==> src/rtl/led_game_pkg.sv <==
// rtl/led_game_pkg.sv - shared state type, width helpers and popcount for the LED round scheduler
package led_game_pkg;

    typedef enum logic [2:0] {
        IDLE   = 3'd0,
        SETTLE = 3'd1,
        SHOW   = 3'd2,
        GAP    = 3'd3,
        DONE   = 3'd4
    } state_t;

    // popcount operates on a fixed-width vector; callers zero-extend their
    // NUM_LEDS-wide masks, so NUM_LEDS must not exceed MAX_LEDS.
    localparam int MAX_LEDS = 64;
    localparam int POP_W    = 7;

    // Timer holds at most (longest phase - 1) because it is loaded with N-1.
    function automatic int timer_width(input int settle, input int show, input int gap);
        int m;
        m = settle;
        if (show > m) m = show;
        if (gap > m) m = gap;
        return (m <= 2) ? 1 : $clog2(m);
    endfunction

    function automatic int round_width(input int rounds);
        return $clog2(rounds + 1);
    endfunction

    function automatic int score_width(input int leds, input int rounds);
        return $clog2(leds * rounds + 1);
    endfunction

    function automatic logic [POP_W-1:0] popcount(input logic [MAX_LEDS-1:0] v);
        logic [POP_W-1:0] n;
        n = '0;
        for (int i = 0; i < MAX_LEDS; i++) begin
            n = n + POP_W'(v[i]);
        end
        return n;
    endfunction

endpackage

==> src/rtl/led_round_scheduler_if.sv <==
// rtl/led_round_scheduler_if.sv - player/LED-bank/display bundle for the LED round scheduler
// master: drives start, led_in, hit; observes enable_out, target_mask,
//         round_active, round_count, score, done.
// slave:  the scheduler side of the same signals.
interface led_round_scheduler_if #(
    parameter int NUM_LEDS   = 8,
    parameter int NUM_ROUNDS = 10
);
    localparam int RW = $clog2(NUM_ROUNDS + 1);
    localparam int SW = $clog2(NUM_LEDS * NUM_ROUNDS + 1);

    logic                start;
    logic [NUM_LEDS-1:0] led_in;
    logic [NUM_LEDS-1:0] hit;
    logic [NUM_LEDS-1:0] enable_out;
    logic [NUM_LEDS-1:0] target_mask;
    logic                round_active;
    logic [RW-1:0]       round_count;
    logic [SW-1:0]       score;
    logic                done;

    modport master (
        output start, led_in, hit,
        input  enable_out, target_mask, round_active, round_count, score, done
    );

    modport slave (
        input  start, led_in, hit,
        output enable_out, target_mask, round_active, round_count, score, done
    );
endinterface

==> src/rtl/led_round_timer.sv <==
// rtl/led_round_timer.sv - loadable down-counter shared by the SETTLE, SHOW and GAP phases
// Ports: clk, reset (sync active-high), load, load_value, expired.
// Loading N-1 makes expired rise on the Nth cycle after the load edge.
module led_round_timer #(
    parameter int W = 8
) (
    input  logic         clk,
    input  logic         reset,
    input  logic         load,
    input  logic [W-1:0] load_value,
    output logic         expired
);
    logic [W-1:0] count;

    always_ff @(posedge clk) begin
        if (reset) begin
            count <= '0;
        end else if (load) begin
            count <= load_value;
        end else if (count != '0) begin
            count <= count - 1'b1;
        end
    end

    assign expired = (count == '0);
endmodule

==> src/rtl/led_round_scheduler.sv <==
// rtl/led_round_scheduler.sv - round sequencer for a bank of LED randomisers
// Ports: clk, reset (sync active-high), bus (slave modport: start, led_in, hit
//        in; enable_out, target_mask, round_active, round_count, score, done out).
// Optional macro MISS_PENALTY_EN: misses in SHOW subtract from score, floored at 0.
module led_round_scheduler
    import led_game_pkg::*;
#(
    parameter int NUM_LEDS      = 8,
    parameter int SETTLE_CYCLES = 2,
    parameter int SHOW_CYCLES   = 1000,
    parameter int GAP_CYCLES    = 200,
    parameter int NUM_ROUNDS    = 10
) (
    input  logic                  clk,
    input  logic                  reset,
    led_round_scheduler_if.slave  bus
);
    localparam int TW = timer_width(SETTLE_CYCLES, SHOW_CYCLES, GAP_CYCLES);
    localparam int RW = round_width(NUM_ROUNDS);
    localparam int SW = score_width(NUM_LEDS, NUM_ROUNDS);
    localparam int PW = $clog2(NUM_LEDS + 1);

    state_t              state_q, state_d;
    logic [NUM_LEDS-1:0] enable_q, enable_d;
    logic [NUM_LEDS-1:0] mask_q, mask_d;
    logic [SW-1:0]       score_q, score_d;
    logic [RW-1:0]       round_q, round_d;
    logic                done_q, done_d;
    logic                active_q, active_d;

    logic                timer_load;
    logic [TW-1:0]       timer_value;
    logic                timer_expired;

    logic [NUM_LEDS-1:0] valid;
    logic [NUM_LEDS-1:0] mask_next;
    logic [PW-1:0]       hits;
    logic [SW:0]         score_sum;
    logic [SW-1:0]       score_next;

    led_round_timer #(.W(TW)) u_timer (
        .clk        (clk),
        .reset      (reset),
        .load       (timer_load),
        .load_value (timer_value),
        .expired    (timer_expired)
    );

    // Hit scoring, evaluated every cycle but only committed in SHOW.
    always_comb begin
        valid     = bus.hit & mask_q;
        mask_next = mask_q & ~valid;
        hits      = PW'(popcount(MAX_LEDS'(valid)));
        score_sum = (SW+1)'(score_q) + (SW+1)'(hits);
`ifdef MISS_PENALTY_EN
        begin
            logic [PW-1:0] misses;
            misses = PW'(popcount(MAX_LEDS'(bus.hit & ~mask_q)));
            // Hits and misses of one cycle are netted before the floor.
            if (score_sum >= (SW+1)'(misses)) begin
                score_next = SW'(score_sum - (SW+1)'(misses));
            end else begin
                score_next = '0;
            end
        end
`else
        score_next = SW'(score_sum);
`endif
    end

    // Next-state and next-output logic; every output is registered below.
    always_comb begin
        state_d     = state_q;
        enable_d    = enable_q;
        mask_d      = mask_q;
        score_d     = score_q;
        round_d     = round_q;
        done_d      = done_q;
        active_d    = active_q;
        timer_load  = 1'b0;
        timer_value = '0;

        case (state_q)
            IDLE, DONE: begin
                if (bus.start) begin
                    state_d     = SETTLE;
                    score_d     = '0;
                    round_d     = '0;
                    done_d      = 1'b0;
                    enable_d    = '1;
                    active_d    = 1'b1;
                    timer_load  = 1'b1;
                    timer_value = TW'(SETTLE_CYCLES - 1);
                end
            end
            SETTLE: begin
                if (timer_expired) begin
                    state_d     = SHOW;
                    mask_d      = bus.led_in;
                    enable_d    = bus.led_in;
                    timer_load  = 1'b1;
                    timer_value = TW'(SHOW_CYCLES - 1);
                end
            end
            SHOW: begin
                score_d = score_next;
                // Early exit as soon as every lit target has been hit; an
                // empty capture therefore leaves after one SHOW cycle.
                if (mask_next == '0 || timer_expired) begin
                    state_d     = GAP;
                    round_d     = round_q + 1'b1;
                    mask_d      = '0;
                    enable_d    = '0;
                    active_d    = 1'b0;
                    timer_load  = 1'b1;
                    timer_value = TW'(GAP_CYCLES - 1);
                end else begin
                    mask_d   = mask_next;
                    enable_d = mask_next;
                end
            end
            GAP: begin
                if (timer_expired) begin
                    if (round_q == RW'(NUM_ROUNDS)) begin
                        state_d = DONE;
                        done_d  = 1'b1;
                    end else begin
                        state_d     = SETTLE;
                        enable_d    = '1;
                        active_d    = 1'b1;
                        timer_load  = 1'b1;
                        timer_value = TW'(SETTLE_CYCLES - 1);
                    end
                end
            end
            default: begin
                state_d = IDLE;
            end
        endcase
    end

    always_ff @(posedge clk) begin
        if (reset) begin
            state_q  <= IDLE;
            enable_q <= '0;
            mask_q   <= '0;
            score_q  <= '0;
            round_q  <= '0;
            done_q   <= 1'b0;
            active_q <= 1'b0;
        end else begin
            state_q  <= state_d;
            enable_q <= enable_d;
            mask_q   <= mask_d;
            score_q  <= score_d;
            round_q  <= round_d;
            done_q   <= done_d;
            active_q <= active_d;
        end
    end

    assign bus.enable_out   = enable_q;
    assign bus.target_mask  = mask_q;
    assign bus.score        = score_q;
    assign bus.round_count  = round_q;
    assign bus.done         = done_q;
    assign bus.round_active = active_q;
endmodule

==> src/flat_wrapper.sv <==
// flat-port wrapper written by rule: the top's interface ports become plain ports
module led_round_scheduler_flat import led_game_pkg::*;
#(
    parameter int NUM_LEDS      = 8,
    parameter int SETTLE_CYCLES = 2,
    parameter int SHOW_CYCLES   = 1000,
    parameter int GAP_CYCLES    = 200,
    parameter int NUM_ROUNDS    = 10
)
  (clk, reset, bus_start, bus_led_in, bus_hit, bus_enable_out, bus_target_mask, bus_round_active, bus_round_count, bus_score, bus_done);
  led_round_scheduler_if #(.NUM_LEDS(NUM_LEDS), .NUM_ROUNDS(NUM_ROUNDS)) bus_i ();
  input  logic clk;
  input  logic reset;
  input wire logic [$bits(bus_i.start)-1:0] bus_start;
  input wire logic [$bits(bus_i.led_in)-1:0] bus_led_in;
  input wire logic [$bits(bus_i.hit)-1:0] bus_hit;
  output wire logic [$bits(bus_i.enable_out)-1:0] bus_enable_out;
  output wire logic [$bits(bus_i.target_mask)-1:0] bus_target_mask;
  output wire logic [$bits(bus_i.round_active)-1:0] bus_round_active;
  output wire logic [$bits(bus_i.round_count)-1:0] bus_round_count;
  output wire logic [$bits(bus_i.score)-1:0] bus_score;
  output wire logic [$bits(bus_i.done)-1:0] bus_done;
  assign bus_i.start = bus_start;
  assign bus_i.led_in = bus_led_in;
  assign bus_i.hit = bus_hit;
  assign bus_enable_out = bus_i.enable_out;
  assign bus_target_mask = bus_i.target_mask;
  assign bus_round_active = bus_i.round_active;
  assign bus_round_count = bus_i.round_count;
  assign bus_score = bus_i.score;
  assign bus_done = bus_i.done;
  led_round_scheduler #(.NUM_LEDS(NUM_LEDS), .SETTLE_CYCLES(SETTLE_CYCLES), .SHOW_CYCLES(SHOW_CYCLES), .GAP_CYCLES(GAP_CYCLES), .NUM_ROUNDS(NUM_ROUNDS)) u_core (.clk(clk), .reset(reset), .bus(bus_i));
endmodule
==> config.mk <==
export PLATFORM = ihp-sg13g2
export DESIGN_NAME = led_round_scheduler_flat
export DESIGN_NICKNAME = d
export VERILOG_FILES = /design/src/rtl/led_game_pkg.sv /design/src/rtl/led_round_scheduler_if.sv /design/src/rtl/led_round_timer.sv /design/src/rtl/led_round_scheduler.sv /design/src/flat_wrapper.sv
export SDC_FILE = /design/constraint.sdc
export NUM_CORES = 1
export LEC_CHECK = 0
export BUFFER_PORTS_ARGS = -buffer_cell sg13g2_buf_2
export CAP_MARGIN = 40
export CORE_UTILIZATION = 62
export DETAILED_ROUTE_END_ITERATION = 8
export GPL_TIMING_DRIVEN = 0
export PLACE_DENSITY = 0.84
export SYNTH_ARGS = -nofsm -noshare
export SYNTH_HDL_FRONTEND = slang
export SYNTH_SLANG_ARGS = --single-unit
==> constraint.sdc <==
create_clock -name clk -period 5.74 [get_ports clk]
set_input_delay 0.861 -clock clk [delete_from_list [all_inputs] [get_ports clk]]
set_output_delay 0.861 -clock clk [all_outputs]
set_load 0.05 [all_outputs]
# After elaboration in Yosys (flattened, before gate mapping)
# Cells that the tools add are included.
word_totals:
  ff_bits: 42
  in_bits: 19
  out_inout_bits: 29
classes:
  addsub: 10
  n_eq_ne: 11
  mux: 41
  bitwise_logic: 3
  reduce_logical: 19
op_table:
  columns: ["cell", "count"]
  rows:
  - ["8-bit 2-to-1 mux", 6]
  - ["10-bit 2-to-1 mux", 4]
  - ["10-bit one-hot mux with 4 select lines", 1]
  - ["8-bit one-hot mux with 4 select lines", 1]
  - ["4-bit by 1-bit adder with 4-bit output", 6]
  - ["8-bit bitwise AND", 2]
  - ["8-bit one-hot mux with 2 select lines", 1]
  - ["3-bit 2-to-1 mux", 5]
  - ["1-bit 2-to-1 mux", 14]
  - ["7-bit one-hot mux with 2 select lines", 1]
  - ["3-bit one-hot mux with 4 select lines", 1]
  - ["10-bit zero test", 1]
  - ["5-bit AND reduction", 2]
  - ["10-bit nonzero test", 1]
  - ["10-bit by 1-bit subtractor with 10-bit output (second input constant)", 1]
  - ["8-bit zero test", 1]
  - ["4-bit 2-to-1 mux", 2]
  - ["2-bit by 1-bit inequality test with 1-bit output (second input constant)", 4]
  - ["8-bit inverter", 1]
  - ["4-bit one-hot mux with 2 select lines", 1]
  - ["4-bit AND reduction", 2]
  - ["2-bit nonzero test", 4]
  - ["7-bit by 4-bit adder with 7-bit output", 1]
  - ["7-bit 2-to-1 mux", 1]
  - ["other kinds (17)", 20]

# Longest topological paths before layout
# Gate-level depths: netlist of the first run.
logic_depth:
  depth_word: 10
  mapped_depth: 12
  ltp_nobuf: 10

# Cells and area by module
# Synthesis of the first run repeated with hierarchy kept, for this count alone.
unflattened:
  hier_cells: 336
  hier_area_um2: 4775.2
by_module_without_submodules:
  columns: ["mod", "instances", "cells_each", "area_per_inst_um2", "seq_area_each_um2"]
  rows:
  - ["led_round_scheduler", 1, 263, 3661.2, 1567.6]
  - ["led_round_timer", 1, 73, 1114.0, 489.9]

# Least setup slack after synthesis of the first run
# No wires, ideal clock.
synth_path:
  path_type: "in2reg"
  startpoint: "in bus_hit[1]"
  endpoint: "reg u_core.score_q[6], in the netlist u_core.bus.score[6]"
  t_arrival_ns: 2.431
  required_ns: 5.618
  setup_slack_ns: 3.187
  cell_stages: 12
  n_path_buf: 2
  path_cell_list: "and2_2 buf_8 xnor2_1 xnor2_1 mux2_2 a21oi_2 xnor2_1 a221oi_1 a221oi_1 buf_4 or4_1 nand3_1"
synth_between:
  elab_chain_cells: 10
synth_rtl:
  columns: ["element", "line", "source"]
  rows:
  - ["start, declared", "flat_wrapper.sv:16", "input wire logic [$bits(bus_i.hit)-1:0] bus_hit;"]
  - ["8-bit bitwise AND", "led_round_scheduler.sv:51", "valid = bus.hit & mask_q;"]
  - ["1-bit by 1-bit adder with 2-bit output", "led_game_pkg.sv:38", "n = n + POP_W'(v[i]);"]
  - ["4-bit by 1-bit adder with 4-bit output (6 in a row)", "led_game_pkg.sv:38", null]
  - ["7-bit by 4-bit adder with 7-bit output", "led_round_scheduler.sv:54", "score_sum = (SW+1)'(score_q) + (SW+1)'(hits);"]
  - ["7-bit one-hot mux with 2 select lines", "led_round_scheduler.sv:83", "case (state_q)"]
  - ["end signal, assigned", "led_round_scheduler.sv:155", "score_q <= score_d;"]
  - ["end, declared", "led_round_scheduler.sv:26", "logic [SW-1:0] score_q, score_d;"]
# Every way passes these cells.
# A chain may end at the register's enable or synchronous reset.

# Worst setup path after layout of the first run
layout_path:
  startpoint: "in bus_hit[4]"
  endpoint: "reg u_core.score_q[6], in the netlist u_core.bus.score[6]"
layout_between:
  elab_chain_cells: 7
layout_rtl:
  columns: ["element", "line"]
  rows:
  - ["8-bit bitwise AND", "led_round_scheduler.sv:51"]
  - ["4-bit by 1-bit adder with 4-bit output (4 in a row)", "led_game_pkg.sv:38"]
  - ["7-bit by 4-bit adder with 7-bit output", "led_round_scheduler.sv:54"]
  - ["7-bit one-hot mux with 2 select lines", "led_round_scheduler.sv:83"]
# Every way passes these cells.

==> flow_metrics.env, run 1 <==
export IMPL_vias_per_cell=5.94
export IMPL_hold_viol_final=0
export IMPL_routedWlPerCell_um=22.0
export IMPL_grt_max_degree=9
export IMPL_n_antenna_cell=0
export IMPL_end_kind="flop"
export IMPL_cellPowerDensity_mw_per_mm2=210
export IMPL_min_period_ns=2.69
export IMPL_critPathLaunchType="input pin"
export IMPL_synth_area_top_cells="dfrbpq_1 (41%), nor2_1 (6.2%), a21oi_1 (5.3%), o21ai_1 (4.5%), xnor2_1 (4.3%)"
export IMPL_total_power_w=0.00126
export IMPL_cp_common_cell="xnor2_1"
export IMPL_die_height_um=125
export IMPL_final_nets=483
export IMPL_path_max_fanout=8
export IMPL_fillers=373
export IMPL_cp_arrival_ns=2.80
export IMPL_port_buffer_count=47
export IMPL_switching_power_w=0.000485
export IMPL_final_util_pct=77.5
export IMPL_cp_required_ns=5.85
export IMPL_route_antenna_remaining_nets=0
export IMPL_crit_buf_inv=3
export IMPL_place_congestion=0.457
export IMPL_cts_root_buf="buf_4"
export IMPL_grt_pass1_wl_um=16900
export IMPL_fmaxAchievable_ghz=0.371
export IMPL_worstSetupPathType="input pin to flop"
export IMPL_clock_sinks=42
export IMPL_overflow=0
export IMPL_postLayoutCellArea_mm2=0.00601
export IMPL_grt_pass1_vias=2747
export IMPL_hold_start="u_core.bus.enable_out[6]"
export IMPL_dieArea_mm2=0.0156
export IMPL_tightest_slew_ns=0.302
export IMPL_ioPinCount=48
export IMPL_numCtsBuffers=9
export IMPL_synth_top_flop_cell="dfrbpq_1"
export IMPL_p_sw_share_pct=38.4
export IMPL_remaining_drc_errors=0
export IMPL_crit_family="XOR/XNOR gates"
export IMPL_synth_distinct_cells=35
export IMPL_finalCritPeriodShare_pct=46.9
export IMPL_intPower_w=0.000778
export IMPL_rr_worst_depth=13
export IMPL_cts_tree="done"
export IMPL_min_path_cells=2
export IMPL_fin_setup_tns_ns=0
export IMPL_synth_top_area_cell="dfrbpq_1"
export IMPL_clk_pin_slew_ns=0.04
export IMPL_grt_setup_unrepaired="no"
export IMPL_drv_cap=0
export IMPL_syn_inst=349
export IMPL_place_area_mm2=0.00585
export IMPL_p_seq_share_pct=44.2
export IMPL_dp_final_hpwl_um=8040
export IMPL_dr_total_vias=2779
export IMPL_cts_hold_buffers=0
export IMPL_hold_path_class="flop to flop"
export IMPL_reg2reg_from="u_core.u_timer.count[0]"
export IMPL_cts_buffer_depth=2
export IMPL_critPathSlowestCell="xnor2_1"
export IMPL_status="finished, final reports clean"
export IMPL_final_max_slew_viol_count=0
export IMPL_postCtsSetupRepairBufs=0
export IMPL_yosys_top_cells_count="nor2_1 (43), dfrbpq_1 (42), a21oi_1 (29), nand2_1 (26), o21ai_1 (25)"
export IMPL_whs_endpoint="u_core.bus.enable_out[6]"
export IMPL_cts_resized=0
export IMPL_synth_top_area_share_pct=41.1
export IMPL_detailedRoute_firstIterationViolations=190
export IMPL_leakage_nw=137
export IMPL_slowest_delay_ns=0.26
export IMPL_power_frac_clock_pct=10.4
export IMPL_tapCellCount=0
export IMPL_cts_max_level=3
export IMPL_multi_input_area_mm2=0.00270
export IMPL_rr_endpoint="u_core.u_timer.count[2]"
export IMPL_final_setup_viol_count=0
export IMPL_area_sequential_mm2=0.00206
export IMPL_track_usage_pct=9.52
export IMPL_r2r_slack_ns=3.40
export IMPL_fanout_violations=0
export IMPL_avgSynthCellArea_um2=14.4
export IMPL_power_frac_comb_pct=45.4
export IMPL_rows=23
export IMPL_area_delta_synth_final_pct=20.0
export IMPL_ys_seq_elements=42
export IMPL_die_x_um=125
export IMPL_start_util_pct=64.5
export IMPL_wl_um=10300
export IMPL_drt_pre_antenna_iters=4
export IMPL_yosysMostFrequentCell="nor2_1"
export IMPL_drive_gt1_share_pct=15.6
export IMPL_crit_chain="buf_2 -> nand2_2 -> buf_1 -> xnor2_1 -> xnor2_1 -> mux2_2 -> a21oi_2 -> xnor2_1 -> a221oi_1 -> a221oi_1 -> buf_4 -> or4_1 -> nand3_1"
export IMPL_peakVddDrop_mv=2.82
export IMPL_clk_latency_ns=0.23
export IMPL_core_region_area_mm2=0.00776
export IMPL_antenna_found_initial=0
export IMPL_slew_headroom_pct=88.0
export IMPL_fin_skew_ns=0.00617
export IMPL_netlist_area_mm2=0.00501
export IMPL_ys_warn_count=1
export IMPL_synth_seq_area_share_pct=41.1
-- per-stage QoR --
step	instances	setup slack (ns)	hold WS [ns]
finish	468	3.05	0.304
CTS	468	3.07	0.306
detailed placement	453	2.82	0.292
global placement	437	2.99	0.290
floorplan	390	3.19	0.309
global route	468	2.89	0.322
-- metal layers --
metal | up-vias | track usage, % | wire length [µm]
Metal3 | 102 | 13.3 | 4050
Metal2 | 1231 | 26.6 | 5710
Metal1 | 1446 | - | -
Metal5 | - | 0 | 0
Metal4 | 0 | 0 | 521
-- tightest hold or removal path, stage by stage (launching register included) --
cell and delay [ns]:
dfrbpq_1 0.19, inv_1 0.04, a21oi_1 0.05
-- worst max-delay path by stage --
stage / start / endpoint / slack, ns / cells after the start
6_report: bus_hit[4] / u_core.bus.score[6] / 3.05 / 13
5_1_grt: bus_hit[4] / u_core.bus.score[6] / 2.89 / 13
4_1_cts: bus_hit[4] / u_core.bus.score[6] / 3.07 / 13
3_5_place_dp: bus_hit[4] / u_core.bus.score[6] / 2.82 / 13
3_3_place_gp: bus_hit[1] / u_core.bus.score[3] / 2.99 / 13
2_1_floorplan: bus_hit[1] / u_core.bus.score[6] / 3.19 / 12
-- cells in the final DEF, fill, tap and decap left out, types with 8 or more instances in the layout --
cell type and instances:
nor2_1 43, o21ai_1 25, buf_1 28, xnor2_1 15
a221oi_1 8, nor3_1 18, dfrbpq_1 42, nor2b_1 15
inv_1 25, buf_4 10, a22oi_1 8, a21oi_1 29
nand2_1 26, nor4_1 16, tiehi 42, buf_2 49
and2_1 13
-- flip-flops by register name, indices dropped and copies added, names as in the netlist --
| signal | flops |
|---|---|
| u_core.u_timer.count | 10 |
| u_core.bus.enable_out | 8 |
| u_core.bus.target_mask | 8 |
| u_core.bus.score | 7 |
| u_core.bus.round_count | 4 |
| u_core.state_q | 3 |
| u_core.bus.done | 1 |
| u_core.bus.round_active | 1 |
-- cell families (layout without fill, tap and decap cells) --
group,count (synthesis),after routing,synth area share (%)
AND/OR/NAND/NOR,174,174,31.8
AO/OA/AOI/OAI,75,75,15.1
flip-flops,42,42,41.1
buffers and inverters,35,113,4.93
XOR/XNOR,17,17,4.93
multiplexers,5,5,1.99
other,1,42,0.145
-- final cells by class --
| type | count | share of cell area (%) |
|---|---|---|
| multi-input cells | 271 | 44.9 |
| clock inverters | 6 | 0.543 |
| clock buffers | 9 | 2.17 |
| inverters | 19 | 1.72 |
| flip-flops and latches | 42 | 34.2 |
| plain buffers | 16 | 2.38 |
| tie cells | 42 | 5.07 |
| repair buffers | 63 | 9.02 |
-- power groups by stage --
stage	combinational, W	clock (W)	sequential [W]
2_1_floorplan	0.000330	0	0.000640
3_3_place_gp	0.000531	0	0.000560
3_5_place_dp	0.000563	0	0.000562
4_1_cts	0.000568	0.000134	0.000558
5_1_grt	0.000629	0.000147	0.000565
6_report	0.000574	0.000132	0.000558
No activity file was read; power rests on OpenSTA's default activity.
==> run 2: changes to the inputs <==
- CORE_UTILIZATION: 62 -> 52
- PLACE_DENSITY: 0.84 -> 0.75
- clock period: 5.74 -> 2.29 ns (I/O delays scaled with it)
==> flow_metrics.env, run 2 (synthesis gave the netlist of run 1 again) <==
export IMPL_critPathSlowestCell="dfrbpq_1"
export IMPL_remaining_drc_errors=0
export IMPL_cp_arrival_ns=2.24
export IMPL_regMostFlops="u_core.u_timer.count"
export IMPL_cts_buffer_depth=2
export IMPL_fin_hold_ws_ns=0.303
export IMPL_slew_headroom_pct=88.0
export IMPL_start_util_pct=54.4
export IMPL_clk_latency_ns=0.24
export IMPL_min_period_ns=2.12
export IMPL_numCtsBuffers=9
export IMPL_area_delta_synth_final_pct=21.2
export IMPL_cellPowerDensity_mw_per_mm2=531
export IMPL_status="finished, final reports clean"
export IMPL_grt_max_degree=9
export IMPL_crit_buf_inv=3
export IMPL_fillers=491
export IMPL_fmaxAchievable_ghz=0.471
export IMPL_worstSetupPathType="flop to flop"
export IMPL_ioPinCount=48
export IMPL_metal4WireLength_um=623
export IMPL_core_region_area_mm2=0.00921
export IMPL_route_antenna_remaining_nets=0
export IMPL_largest_reg_flops=10
export IMPL_dp_final_hpwl_um=8140
export IMPL_metal3_length_um=4230
export IMPL_cts_hold_buffers=0
export IMPL_final_nets=488
export IMPL_die_height_um=133
export IMPL_port_buffer_count=47
export IMPL_cp_required_ns=2.41
export IMPL_dr_total_vias=2842
export IMPL_tapCellCount=0
export IMPL_detailedRoute_firstIterationViolations=221
export IMPL_cts_tree="done"
export IMPL_leakage_nw=221
export IMPL_antenna_found_initial=0
export IMPL_crit_chain="nand2_2 -> buf_2 -> xnor2_1 -> xnor2_1 -> buf_1 -> mux2_2 -> a21oi_2 -> xnor2_1 -> a221oi_1 -> a221oi_1 -> buf_4 -> or4_1 -> nand3_1"
export IMPL_final_common_cell="buf_2"
export IMPL_drt_pre_antenna_iters=5
export IMPL_drv_cap=0
export IMPL_final_setup_viol_count=0
export IMPL_tightest_slew_ns=0.300
export IMPL_place_area_mm2=0.00585
export IMPL_wl_um=10500
export IMPL_cp_common_cell="xnor2_1"
export IMPL_hold_path_class="flop to flop"
export IMPL_n_antenna_cell=0
export IMPL_finalCritPeriodShare_pct=92.7
export IMPL_place_congestion=0.474
export IMPL_grt_setup_unrepaired="no"
export IMPL_grt_pass1_wl_um=16500
export IMPL_final_max_slew_viol_count=0
export IMPL_rows=25
export IMPL_fanout_violations=0
export IMPL_track_usage_pct=8.27
export IMPL_clock_sinks=42
export IMPL_cts_max_level=3
export IMPL_vias_per_cell=6.01
export IMPL_overflow=0
export IMPL_peakVddDrop_mv=3.86
export IMPL_clk_pin_slew_ns=0.05
export IMPL_layout_common_cells="buf_2 (53), nor2_1 (42), dfrbpq_1 (42), tiehi (42), buf_1 (29)"
export IMPL_postLayoutCellArea_mm2=0.00607
export IMPL_grt_pass1_vias=2749
export IMPL_hold_viol_final=0
export IMPL_crit_family="compound AO/OA/AOI/OAI gates"
export IMPL_routedWlPerCell_um=22.1
export IMPL_wl_metal2_um=5610
export IMPL_dieArea_mm2=0.0177
export IMPL_cts_root_buf="buf_4"
export IMPL_fin_skew_ns=0.00297
export IMPL_path_max_fanout=8
export IMPL_die_x_um=133
export IMPL_critPathLaunchType="flop"
export IMPL_slowest_delay_ns=0.24
export IMPL_drive_gt1_share_pct=16.9
export IMPL_end_kind="flop"
-- run 2: power breakdown --
part / internal [W] / switching, W
Combinational: 0.000546 / 0.000948
Clock: 0.000152 / 0.000179
Sequential: 0.00129 / 0.000112
Total: 0.00199 / 0.00124
-- run 2: what timing repair did --
action,4_1_cts,5_1_grt
setup endpoints to repair,4,11
setup buffers,1,4
pin swaps,1,3
endpoints found under the hold margin,0,0
resized for setup,0,5
-- run 2: through the flow --
| step | cells | util (%) | setup WS, ns | power (W) | setup TNS, ns |
|---|---|---|---|---|---|
| floorplan | 390 | - | 0.196 | 0.00243 | 0 |
| global placement | 437 | 62.3 | 0.0387 | 0.00275 | 0 |
| detailed placement | 453 | 63.5 | -0.0760 | 0.00283 | -0.330 |
| CTS | 469 | 65.4 | 0.0361 | 0.00317 | 0 |
| global route | 473 | 66.0 | 0.00732 | 0.00342 | 0 |
| finish | 473 | 66.0 | 0.167 | 0.00323 | 0 |
-- run 2: layout make-up --
cell class	instances	area [µm²]	area share (%)
Clock buffer	9	131	2.15
Buffer	16	143	2.36
Inverter	19	103	1.70
Multi-Input combinational cell	271	2710	44.7
Tie cell	42	305	5.02
Timing Repair Buffer	68	586	9.65
Sequential cell	42	2060	33.9
Clock inverter	6	32.7	0.538
-- run 2: worst register-to-register path: cells and delay by family, from the launching register on --
family	cells	stage delay, ns
XOR/XNOR	3	0.43
AND/OR/NAND/NOR	3	0.31
buffers and inverters	3	0.38
multiplexers	1	0.19
flip-flops	1	0.24
AO/OA/AOI/OAI	3	0.44
-- run 2: path summary, 6_finish.rpt --
path / from / to / slack, ns / depth (start not counted)
worst max-delay path: u_core.bus.target_mask[4] / u_core.bus.score[6] / 0.17 / 13
worst min register to register: u_core.bus.enable_out[6] / u_core.bus.enable_out[6] / 0.30 / 2
worst min-delay path: u_core.bus.enable_out[6] / u_core.bus.enable_out[6] / 0.30 / 2
worst max register to register: u_core.bus.target_mask[4] / u_core.bus.score[6] / 0.17 / 13
-- run 2: routing by layer --
metal	GRT usage, %	share of wire [%]	vias up
Metal5	0	0	-
Metal4	0.611	6.0	0
Metal3	11.4	40	121
Metal2	22.5	54	1258
Metal1	-	-	1463
==> run 3: changes to the inputs <==
- SYNTH_HIERARCHICAL: unset -> 1
==> flow_metrics.env, run 3 <==
export IMPL_die_x_um=131
export IMPL_rr_endpoint="u_core/u_timer/count[2]"
export IMPL_ys_seq_elements=42
export IMPL_tapCellCount=0
export IMPL_cp_arrival_ns=2.18
export IMPL_placed_cells=433
export IMPL_slew_headroom_pct=87.0
export IMPL_yosys_top_cells_count="dfrbpq_1 (42), a21oi_1 (40), nor2_1 (38), inv_1 (35), nand2_1 (28)"
export IMPL_cp_required_ns=2.39
export IMPL_synth_area_top_cells="dfrbpq_1 (43%), a21oi_1 (7.6%), nor2_1 (5.8%), o21ai_1 (4.4%), nand2_1 (4.3%)"
export IMPL_fmaxAchievable_ghz=0.479
export IMPL_hold_viol_final=0
export IMPL_final_setup_viol_count=0
export IMPL_final_util_pct=67.1
export IMPL_worstSetupPathType="flop to flop"
export IMPL_cts_buffer_depth=2
export IMPL_critPathLaunchType="flop"
export IMPL_fin_skew_ns=0.00741
export IMPL_dr_total_vias=2566
export IMPL_switching_power_w=0.00108
export IMPL_fin_hold_ws_ns=0.289
export IMPL_path_max_fanout=8
export IMPL_p_sw_share_pct=36.7
export IMPL_crit_chain="buf_1 -> buf_2 -> nor3_2 -> buf_4 -> and2_1 -> nor2_1 -> buf_1 -> buf_2 -> o21ai_1 -> buf_2 -> buf_2 -> buf_1 -> buf_2 -> nand2_1 -> o21ai_1"
export IMPL_status="finished, final reports clean"
export IMPL_yosysMostFrequentCell="dfrbpq_1"
export IMPL_leakage_nw=197
export IMPL_dp_final_hpwl_um=7300
export IMPL_power_frac_comb_pct=42.3
export IMPL_end_kind="flop"
export IMPL_overflow=0
export IMPL_layout_common_cells="buf_2 (52), dfrbpq_1 (42), tiehi (42), inv_1 (40), a21oi_1 (40)"
export IMPL_cellPowerDensity_mw_per_mm2=507
export IMPL_drive_gt1_share_pct=16.4
export IMPL_peakVddDrop_mv=4.46
export IMPL_drt_pre_antenna_iters=4
export IMPL_clk_latency_ns=0.23
export IMPL_r2r_slack_ns=0.20
export IMPL_routedWlPerCell_um=20.3
export IMPL_total_power_w=0.00295
export IMPL_rr_worst_depth=15
export IMPL_start_util_pct=55.1
export IMPL_reg2reg_from="u_core/state_q[1]"
export IMPL_core_region_area_mm2=0.00867
export IMPL_detailedRoute_firstIterationViolations=114
export IMPL_cts_tree="done"
export IMPL_track_usage_pct=7.52
export IMPL_tightest_slew_ns=0.326
export IMPL_n_antenna_cell=0
export IMPL_endpoint="u_core/u_timer/count[2]"
export IMPL_final_common_cell="buf_2"
export IMPL_min_period_ns=2.09
export IMPL_cp_common_cell="buf_2"
export IMPL_numCtsBuffers=9
export IMPL_antenna_found_initial=0
export IMPL_netlist_area_mm2=0.00478
export IMPL_fillers=487
export IMPL_final_nets=471
export IMPL_cts_hold_buffers=0
export IMPL_area_delta_synth_final_pct=21.7
export IMPL_regMostFlops="u_core/u_timer/count"
export IMPL_finalCritPeriodShare_pct=91.1
export IMPL_ys_warn_count=5
export IMPL_metal4WireLength_um=346
export IMPL_vias_per_cell=5.63
export IMPL_route_antenna_remaining_nets=0
export IMPL_synth_top_flop_cell="dfrbpq_1"
export IMPL_setup_worst_path_start="u_core/state_q[1]"
export IMPL_synth_top_area_cell="dfrbpq_1"
export IMPL_drv_cap=0
export IMPL_clk_pin_slew_ns=0.05
export IMPL_port_buffer_count=47
export IMPL_place_area_mm2=0.00556
export IMPL_hold_path_class="flop to flop"
export IMPL_ioPinCount=48
export IMPL_synth_seq_area_share_pct=43.1
export IMPL_layout_cells_non_filler=456
export IMPL_syn_inst=336
export IMPL_largest_reg_flops=10
export IMPL_wl_metal2_um=4910
export IMPL_remaining_drc_errors=0
export IMPL_rows=24
export IMPL_final_max_slew_viol_count=0
export IMPL_power_frac_clock_pct=11.1
export IMPL_metal3_length_um=3980
export IMPL_cts_root_buf="buf_4"
export IMPL_synth_top_area_share_pct=43.1
export IMPL_cts_max_level=3
export IMPL_fanout_violations=0
export IMPL_postLayoutCellArea_mm2=0.00581
export IMPL_grt_pass1_wl_um=14900
export IMPL_p_seq_share_pct=46.6
export IMPL_slowest_delay_ns=0.18
export IMPL_grt_pass1_vias=2558
export IMPL_die_height_um=131
export IMPL_clock_sinks=42
export IMPL_grt_max_degree=9
export IMPL_synth_distinct_cells=33
export IMPL_critPathSlowestCell="dfrbpq_1"
export IMPL_wl_um=9250
export IMPL_place_congestion=0.502
export IMPL_dieArea_mm2=0.0171
export IMPL_intPower_w=0.00186
export IMPL_avgSynthCellArea_um2=14.2
[run 3: cell types whose count changed in the layout (fill, tap and decap cells not counted), sizes merged, moves of 4 or more]
cell | before | now
nor2 | 43 | 38
and2 | 15 | 10
buf | 93 | 81
inv | 25 | 42
nor3 | 19 | 14
nor4 | 18 | 5
nor2b | 15 | 7
xor2 | 2 | 6
a21oi | 30 | 40
[run 3: metal layers]
layer   vias to the layer above  part of all wire (%)  global-route usage [%]
Metal1                     1373                     -                       -
Metal2                     1127                    53                    19.6
Metal3                       62                    43                    11.4
Metal4                        4                   3.7                   0.192
Metal5                        -                 0.076                       0
[run 3: how the worst min path moves through the flow]
stage                             start                  endpoint  slack [ns]  cells after the start
6_report       u_core/bus.enable_out[7]  u_core/bus.enable_out[7]        0.29                      2
4_1_cts        u_core/bus.enable_out[7]  u_core/bus.enable_out[7]        0.29                      2
3_5_place_dp   u_core/bus.enable_out[7]  u_core/bus.enable_out[7]        0.28                      2
3_3_place_gp   u_core/bus.enable_out[7]  u_core/bus.enable_out[7]        0.28                      2
2_1_floorplan   u_core/u_timer/count[9]   u_core/u_timer/count[9]        0.29                      2
5_1_grt        u_core/bus.enable_out[1]  u_core/bus.enable_out[1]        0.31                      2
[run 3: cell families after synthesis]
group / synth area share (%)
AO/OA/AOI/OAI: 18.6
AND/OR/NAND/NOR: 25.0
other: 0.456
multiplexers: 1.18
flip-flops: 43.1
buffers and inverters: 5.55
XOR/XNOR: 6.08
[run 3: area by class of cell]
class                   instances  area (µm²)  area share, %
plain buffers                   8        67.1           1.15
clock buffers                   9         131           2.25
clock inverters                 6        32.7          0.562
inverters                      36         200           3.43
multi-input cells             247        2440           42.0
flip-flops and latches         42        2060           35.4
tie cells                      44         319           5.49
repair buffers                 64         564           9.71
[run 3: critical path, delay by kind of cell, from the launching register on]
kind | cells | cell delay [ns]
DFF | 1 | 0.18
buffers and inverters | 9 | 1.09
and+or+nand+nor | 4 | 0.47
AOI/OAI and AO/OA | 2 | 0.24
[run 3: power by group through the flow]
stage / clock network, W / registers, W / logic [W]
2_1_floorplan: 0 / 0.00157 / 0.000694
5_1_grt: 0.000360 / 0.00139 / 0.00137
3_5_place_dp: 0 / 0.00139 / 0.00120
6_report: 0.000327 / 0.00137 / 0.00125
4_1_cts: 0.000335 / 0.00137 / 0.00121
3_3_place_gp: 0 / 0.00138 / 0.00116
[run 3: what timing repair did]
item,in CTS,in global routing
setup endpoints to repair,9,8
pin swaps,1,4
gates resized for setup,5,4
setup buffers,1,7
[run 3: per-stage QoR]
stage,setup TNS [ns],setup WS (ns)
after global routing,-0.00610,-0.00610
after floorplan,0,0.429
after CTS,0,0.0514
final,0,0.204
after global placement,0,0.0530
after detailed placement,-1.48,-0.247
